===== src/rtl/imm_truncate.sv =====
// imm_truncate: narrows signed 16-bit words to 14-bit immediates behind a
// 2-entry elastic buffer. Every word is range-checked and converted when it
// is accepted, and overflow statistics are kept alongside the buffer.
module imm_truncate #(
  parameter bit SATURATE = 1'b1
) (
  input  logic        clk,
  input  logic        rst_n,
  input  logic        in_valid,
  output logic        in_ready,
  input  logic [15:0] in_data,
  output logic        out_valid,
  input  logic        out_ready,
  output logic [13:0] out_imm,
  output logic        out_ovf,
  input  logic        clr_stat,
  output logic        ovf_sticky,
  output logic [7:0]  ovf_count
);

  typedef enum logic [1:0] {EMPTY, ONE, TWO} state_t;

  state_t             state;
  state_t             state_nxt;
  logic               accept;
  logic               deliver;
  logic signed [13:0] conv_imm;
  logic               conv_ovf;
  logic signed [13:0] tail_imm;
  logic               tail_ovf;

  // A value fits in 14 signed bits when the top three bits agree.
  function automatic logic fits14(input logic signed [15:0] d);
    return (d[15] == d[14]) && (d[14] == d[13]);
  endfunction

  // Narrow to 14 bits: in-range values pass through, out-of-range values
  // either clamp to the signed limits or wrap by dropping the top bits.
  function automatic logic signed [13:0] narrow14(input logic signed [15:0] d);
    logic signed [13:0] r;
    if (fits14(d)) begin
      r = d[13:0];
    end else if (SATURATE) begin
      r = d[15] ? 14'sh2000 : 14'sh1FFF;
    end else begin
      r = d[13:0];
    end
    return r;
  endfunction

  assign accept   = in_valid && in_ready;
  assign deliver  = out_valid && out_ready;
  assign conv_imm = narrow14(in_data);
  assign conv_ovf = !fits14(in_data);

  // Buffer occupancy transitions from the accept/deliver handshakes.
  always_comb begin
    state_nxt = state;
    case (state)
      EMPTY:   if (accept) state_nxt = ONE;
      ONE: begin
        if (accept && !deliver)      state_nxt = TWO;
        else if (deliver && !accept) state_nxt = EMPTY;
      end
      TWO:     if (deliver) state_nxt = ONE;
      default: state_nxt = EMPTY;
    endcase
  end

  // Occupancy and handshake flags are registered from the next state, so
  // out_ready never reaches in_ready combinationally.
  always_ff @(posedge clk or negedge rst_n) begin
    if (!rst_n) begin
      state     <= EMPTY;
      in_ready  <= 1'b0;
      out_valid <= 1'b0;
    end else begin
      state     <= state_nxt;
      in_ready  <= (state_nxt != TWO);
      out_valid <= (state_nxt != EMPTY);
    end
  end

  // Head entry drives the outputs directly; it loads a fresh word when the
  // buffer is (or is becoming) empty, or shifts up from the tail.
  always_ff @(posedge clk or negedge rst_n) begin
    if (!rst_n) begin
      out_imm <= 14'h0000;
      out_ovf <= 1'b0;
    end else if (accept && ((state == EMPTY) || ((state == ONE) && deliver))) begin
      out_imm <= conv_imm;
      out_ovf <= conv_ovf;
    end else if ((state == TWO) && deliver) begin
      out_imm <= tail_imm;
      out_ovf <= tail_ovf;
    end
  end

  // Tail entry only ever holds the second word while the head is stalled.
  always_ff @(posedge clk) begin
    if (accept && (state == ONE) && !deliver) begin
      tail_imm <= conv_imm;
      tail_ovf <= conv_ovf;
    end
  end

  // Overflow statistics; a clear coinciding with an overflow counts that
  // overflow as the first one after the clear.
  always_ff @(posedge clk or negedge rst_n) begin
    if (!rst_n) begin
      ovf_sticky <= 1'b0;
      ovf_count  <= 8'h00;
    end else if (clr_stat) begin
      ovf_sticky <= accept && conv_ovf;
      ovf_count  <= (accept && conv_ovf) ? 8'h01 : 8'h00;
    end else if (accept && conv_ovf) begin
      ovf_sticky <= 1'b1;
      if (ovf_count != 8'hFF) ovf_count <= ovf_count + 8'h01;
    end
  end

endmodule


===== config.mk =====
export PLATFORM = ihp-sg13g2
export DESIGN_NAME = imm_truncate
export DESIGN_NICKNAME = d
export VERILOG_FILES = /design/src/rtl/imm_truncate.sv
export SDC_FILE = /design/constraint.sdc
export NUM_CORES = 1
export LEC_CHECK = 0
export ABC_AREA = 1
export BUFFER_PORTS_ARGS = -buffer_cell sg13g2_buf_2
export CAP_MARGIN = 5
export CORE_MARGIN = 25
export CORE_UTILIZATION = 40
export DETAILED_ROUTE_END_ITERATION = 16
export GPL_TIMING_DRIVEN = 0
export MAX_ROUTING_LAYER = Metal4
export RECOVER_POWER = 100
export SYNTH_ARGS = -nofsm -noshare
export SYNTH_HDL_FRONTEND = slang
export SYNTH_SLANG_ARGS = --single-unit

===== constraint.sdc =====
create_clock -name clk -period 1.6 [get_ports clk]
set_input_delay 0.16 -clock clk [delete_from_list [all_inputs] [get_ports clk]]
set_output_delay 0.16 -clock clk [all_outputs]
set_load 0.02 [all_outputs]

==> flow_metrics.env, run 1 <==
export IMPL_status="finished clean"
export IMPL_n_antenna_cell=0
export IMPL_cts_buffers=9
export IMPL_timing_rr_end="tail_imm[5]"
export IMPL_max_vdd_ir_drop_uv=7467
export IMPL_max_slew_margin_pct=89.34
export IMPL_rsz0062_at_grt="no"
export IMPL_cp_data_required_time_ns=1.72
export IMPL_synthesis_instances=219
export IMPL_io_pins=47
export IMPL_nWellTaps=0
export IMPL_pre_cts_ws_ns=0.2170
export IMPL_hold_violations=0
export IMPL_wl_mm=7.386
export IMPL_cts_root_buf="buf_4"
export IMPL_drv_cap=0
export IMPL_dr_total_vias=1661
export IMPL_final_setup_skew_ns=0.005270
export IMPL_metal3_usage_pct=7.873
export IMPL_wl_per_cell_um=24.30
export IMPL_powerDensity_nw_per_um2=787.5
export IMPL_track_usage_pct=6.821
export IMPL_use_metal2_pct=12.27
export IMPL_path_max_fanout=8
export IMPL_netSwitchingFraction_pct=25.03
export IMPL_tightest_slew_ns=0.2674
export IMPL_antenna_found_initial=0
export IMPL_die_y_um=146.5
export IMPL_cts_resized=0
export IMPL_p_int_w=0.002602
export IMPL_path_clk_slew_ns=0.05
export IMPL_io_buffers=45
export IMPL_area_growth_pct=18.20
export IMPL_worstHoldEndpoint="tail_imm[13]"
export IMPL_ant_nets=0
export IMPL_cts_sinks=43
export IMPL_comb_power_share_pct=23.9
export IMPL_drt_iter0_markers=64
export IMPL_ctsHoldBuffers=0
export IMPL_place_congestion=0.6355
export IMPL_yosys_warnings=1
export IMPL_rrSetupSlack_ns=0.25
export IMPL_tritoncts="built"
export IMPL_nNetsFinal=322
export IMPL_setup_ws_ns=0.2489
export IMPL_critical_path_class="reg2reg"
export IMPL_drive_above_1_share_pct=11.84
export IMPL_first_pass_iters=4
export IMPL_totalNegativeSetupSlack_ns=0
export IMPL_yosysSeqAreaShare_pct=56.50
export IMPL_synth_ff_latch_count=43
export IMPL_viasPerCell=5.464
export IMPL_dpl_hpwl_mm=5.750
export IMPL_netlist_cell_type_count=23
export IMPL_endpoint_kind="flop"
export IMPL_cts_htree_levels=3
export IMPL_worstPathArrival_ns=1.47
export IMPL_startpoint_type="flop"
export IMPL_num_rows=25
export IMPL_use_metal4_pct=0
export IMPL_worstHoldStart="in_data[15]"
export IMPL_dieArea_sq_um=21480
export IMPL_drv_fanout=0
export IMPL_max_freq_mhz=740.2
export IMPL_hold_depth=3
export IMPL_clockPowerShare_pct=13.4
export IMPL_drc_errors=0
export IMPL_min_period_ns=1.351
export IMPL_grt_pass1_wl_mm=11.43
export IMPL_grt_ovfl_total=0
export IMPL_p_leak_nw=306.3
export IMPL_postCtsSetupRepairBufs=0
export IMPL_start_util_pct=41.10
export IMPL_cts_max_path_buffers=2
export IMPL_worstReg2RegStart="out_valid"
export IMPL_fin_crit_sh_pct=84.44
export IMPL_grt_pass1_vias=1734
export IMPL_clock_latency_ns=0.23
export IMPL_fp_dieW_um=146.5
export IMPL_min_path_type="in2reg"
export IMPL_core_sq_um=9072
export IMPL_seqPwrFrac_pct=62.7
export IMPL_grt_busiest_layer="Metal2"
export IMPL_grt_max_degree=9
export IMPL_synth_area_sq_um=3729
export IMPL_worstRegToRegCells=8
export IMPL_avgSynthCellArea_sq_um=17.03
export IMPL_switchingPower_w=0.0008687
export IMPL_report_final_setup_viol=0
export IMPL_drv_slew=0
[logic make-up (layout without fill, tap and decap cells)]
family	Yosys count	after routing	synth area share, %
mux	13	13	6.326
simple gates	116	116	25.45
other cells	1	15	0.1947
buf+inv	23	94	4.477
compound gates	23	23	7.054
flops	43	43	56.50
[worst max-delay path by stage]
stage | start | endpoint | slack (ns)
after floorplan | ovf_count[0] | ovf_count[0] | 0.56
after global placement | in_valid | out_imm[2] | 0.41
after detailed placement | in_valid | out_imm[6] | 0.22
after CTS | in_ready | out_imm[6] | 0.26
after global routing | out_valid | tail_imm[10] | 0.08
final | out_valid | tail_imm[5] | 0.25
[placed cells by master, fill, tap and decap left out]
master     n
buf_2     19
buf_4      9
nand4_1    1
a21o_1    14
nand2_2    1
a22oi_1    2
nand2_1   65
inv_2      1
nor3_1     7
nand3_1   23
buf_8      1
inv_1     20
nor2b_1    2
buf_1     44
nor2_1    12
tiehi     15
nor3_2     1
mux2_1    13
o21ai_1    4
dfrbpq_1  43
nor2_2     4
a21oi_1    3
[cell usage after synthesis]
| master | number | share of area (%) |
|---|---|---|
| a21o_1 | 14 | 4.8 |
| a21oi_1 | 3 | 0.73 |
| a22oi_1 | 2 | 0.58 |
| buf_1 | 3 | 0.58 |
| buf_2 | 2 | 0.49 |
| buf_4 | 1 | 0.39 |
| buf_8 | 1 | 0.63 |
| dfrbpq_1 | 43 | 56 |
| inv_1 | 15 | 2.2 |
| inv_2 | 1 | 0.19 |
| mux2_1 | 13 | 6.3 |
| nand2_1 | 64 | 12 |
| nand2_2 | 2 | 0.58 |
| nand3_1 | 23 | 5.6 |
| nand4_1 | 1 | 0.29 |
| nor2_1 | 11 | 2.1 |
| nor2_2 | 5 | 1.5 |
| nor2b_1 | 1 | 0.24 |
| nor2b_2 | 1 | 0.34 |
| nor3_1 | 6 | 1.5 |
| nor3_2 | 2 | 0.88 |
| o21ai_1 | 4 | 0.97 |
| tiehi | 1 | 0.19 |
[flip-flops by register name, indices dropped and copies added (netlist names)]
register and count:
ovf_count 8, out_imm 14, out_valid 1, state 2
ovf_sticky 1, in_ready 1, out_ovf 1, tail_imm 14
tail_ovf 1
[cell type report]
cell class	count	area [sq um]
Sequential cell	43	2107
Fill cell	554	4665
Clock buffer	9	130.6
Clock inverter	5	27.22
Tie cell	15	108.9
Inverter	16	88.91
Timing Repair Buffer	57	446.3
Multi-Input combinational cell	152	1430
Buffer	7	68.95
[layer usage]
metal	part of all wire, %	routed length [um]	vias up
Metal5	0	0	-
Metal4	0.54	40	0
Metal3	44	3261	7
Metal2	55	4084	747
Metal1	-	-	907
[worst max-delay path: stages, from the launching register on]
cell and delay [ns]:
dfrbpq_1 0.18, nand2_1 0.05, inv_1 0.04, nor2b_1 0.12
nand2_1 0.09, nor2_2 0.19, buf_8 0.14, buf_1 0.22
mux2_1 0.21
[per-stage QoR]
step / util [%] / total power [W] / hold WS, ns / instance area [sq um] / instances
2_1_floorplan: - / 0.002743 / 0.2570 / 3830 / 233
3_3_place_gp: 46.72 / 0.003061 / 0.2833 / 4238 / 278
3_5_place_dp: 47.68 / 0.003107 / 0.2899 / 4326 / 290
4_1_cts: 49.42 / 0.003571 / 0.1260 / 4483 / 304
5_1_grt: 48.58 / 0.003671 / 0.1203 / 4407 / 304
6_report: 48.58 / 0.003471 / 0.1344 / 4407 / 304
[power groups by stage]
stage / Sequential (W) / Clock [W] / Combinational (W)
after CTS: 0.00218 / 0.000475 / 0.000914
after global routing: 0.00221 / 0.000523 / 0.000940
after floorplan: 0.00230 / 0 / 0.000447
after detailed placement: 0.00220 / 0 / 0.000908
final: 0.00218 / 0.000464 / 0.000829
after global placement: 0.00219 / 0 / 0.000871
Note: power is estimated with default switching activity, not from simulation.
==> run 2, diff against run 1 <==
- clock period: 1.6 -> 1.2 ns (I/O delays scaled with it)
==> flow_metrics.env, run 2 (synthesis results as in run 1) <==
export IMPL_p_leak_nw=298.0
export IMPL_drv_cap=0
export IMPL_rrSetupSlack_ns=0.08
export IMPL_core_sq_um=9072
export IMPL_setup_ws_ns=0.08107
export IMPL_num_rows=25
export IMPL_hold_depth=3
export IMPL_dieArea_sq_um=21480
export IMPL_report_final_setup_viol=0
export IMPL_hold_violations=0
export IMPL_endpoint_kind="flop"
export IMPL_io_pins=47
export IMPL_wl_mm=7.593
export IMPL_drt_iter0_markers=61
export IMPL_worstPathArrival_ns=1.24
export IMPL_top_regs="out_imm x14, tail_imm x14, ovf_count x8"
export IMPL_final_setup_skew_ns=0.005174
export IMPL_drc_errors=0
export IMPL_tritoncts="built"
export IMPL_grt_pass1_wl_mm=11.55
export IMPL_cts_sinks=43
export IMPL_place_inst=290
export IMPL_ant_nets=0
export IMPL_fp_dieW_um=146.5
export IMPL_cts_max_path_buffers=2
export IMPL_worstHoldEndpoint="tail_imm[13]"
export IMPL_cpMostUsedCell="nand2_1"
export IMPL_cts_htree_levels=3
export IMPL_drv_fanout=0
export IMPL_max_freq_mhz=893.7
export IMPL_worstReg2RegStart="ovf_count[1]"
export IMPL_io_buffers=45
export IMPL_nNetsFinal=340
export IMPL_grt_max_degree=9
export IMPL_nWellTaps=0
export IMPL_antenna_found_initial=0
export IMPL_track_usage_pct=6.879
export IMPL_path_max_fanout=5
export IMPL_clock_latency_ns=0.23
export IMPL_dr_total_vias=1736
export IMPL_cp_top_family="simple AND/OR/NAND/NOR gates"
export IMPL_startpoint_type="flop"
export IMPL_min_period_ns=1.119
export IMPL_ctsHoldBuffers=0
export IMPL_final_common_cell="nand2_1"
export IMPL_status="finished clean"
export IMPL_cts_buffers=9
export IMPL_cpPeakStageDelay_ns=0.22
export IMPL_min_path_type="in2reg"
export IMPL_max_vdd_ir_drop_uv=11400
export IMPL_place_congestion=0.6355
export IMPL_dpl_hpwl_mm=5.750
export IMPL_path_clk_slew_ns=0.05
export IMPL_pre_cts_ws_ns=-0.1507
export IMPL_viasPerCell=5.391
export IMPL_timing_rr_end="ovf_count[6]"
export IMPL_cts_root_buf="buf_4"
export IMPL_worstHoldStart="in_data[15]"
export IMPL_first_pass_iters=4
export IMPL_final_cell_mix="nand2_1, buf_1, dfrbpq_1"
export IMPL_area_growth_pct=22.82
export IMPL_max_slew_margin_pct=89.40
export IMPL_grt_pass1_vias=1746
export IMPL_fin_crit_sh_pct=93.24
export IMPL_powerDensity_nw_per_um2=1032
export IMPL_drv_slew=0
export IMPL_cp_cell_sequence="nand3_1 > nor3_2 > buf_1 > nand2_1 > inv_1 > nor2_1 > nor3_1 > nand2_1 > nand2_1"
export IMPL_n_antenna_cell=0
export IMPL_critical_path_class="reg2reg"
export IMPL_crit_path_top_delay_cell="dfrbpq_1"
export IMPL_tightest_slew_ns=0.2658
export IMPL_cp_num_buf_inv=2
export IMPL_die_y_um=146.5
export IMPL_start_util_pct=41.10
export IMPL_wl_per_cell_um=23.58
export IMPL_drive_above_1_share_pct=14.91
export IMPL_cp_data_required_time_ns=1.32
export IMPL_worstRegToRegCells=9
export IMPL_final_cells=322
export IMPL_totalNegativeSetupSlack_ns=0
export IMPL_grt_ovfl_total=0
run 2: where the power goes:
group,switching (W),internal [W]
combinational,0.000675,0.000528
clock,0.000331,0.000288
sequential,0.000180,0.00273
run 2: repair_timing:
| action | 4_1_cts | 5_1_grt |
|---|---|---|
| gates resized for setup | 2 | 6 |
| setup buffers | 4 | 14 |
| pin swaps | 2 | 3 |
| endpoints found under the setup margin | 17 | 23 |
run 2: worst min-delay path: stages:
cell     delay [ns]
buf_2          0.07
inv_1          0.05
a21oi_1        0.06
run 2: worst max-delay path by stage:
| stage | startpoint | endpoint | slack (ns) | cells after the start |
|---|---|---|---|---|
| after floorplan | ovf_count[0] | ovf_count[0] | 0.16 | 7 |
| after global placement | in_ready | out_imm[2] | 0.05 | 6 |
| after detailed placement | in_ready | out_imm[6] | -0.15 | 7 |
| after CTS | state[1] | out_imm[6] | 0.02 | 9 |
| after global routing | ovf_count[1] | ovf_count[6] | -0.02 | 9 |
| final | ovf_count[1] | ovf_count[6] | 0.08 | 9 |
run 2: through the flow:
step	utilization, %	instance area, sq um	total power (W)	hold WS [ns]
finish	50.48	4580	0.004727	0.09781
global route	50.48	4580	0.004990	0.08028
CTS	49.78	4516	0.004786	0.08604
detailed placement	47.68	4326	0.004143	0.2899
global placement	46.72	4238	0.004081	0.2833
floorplan	-	3830	0.003657	0.2170
run 2: per-layer routing:
layer / up-vias / GRT usage [%] / routed length, um
Metal1: 941 / - / -
Metal2: 785 / 12.36 / 4235
Metal3: 10 / 7.955 / 3313
Metal4: 0 / 0 / 44
Metal5: - / - / 0
run 2: final cells by class:
class	count	area [sq um]
timing repair buffer	75	591.5
clock buffer	9	130.6
fill	545	4492
sequential	43	2108
multi-input combinational	152	1444
clock inverter	5	27.22
tie	15	108.9
inverter	16	90.72
buffer	7	78.02
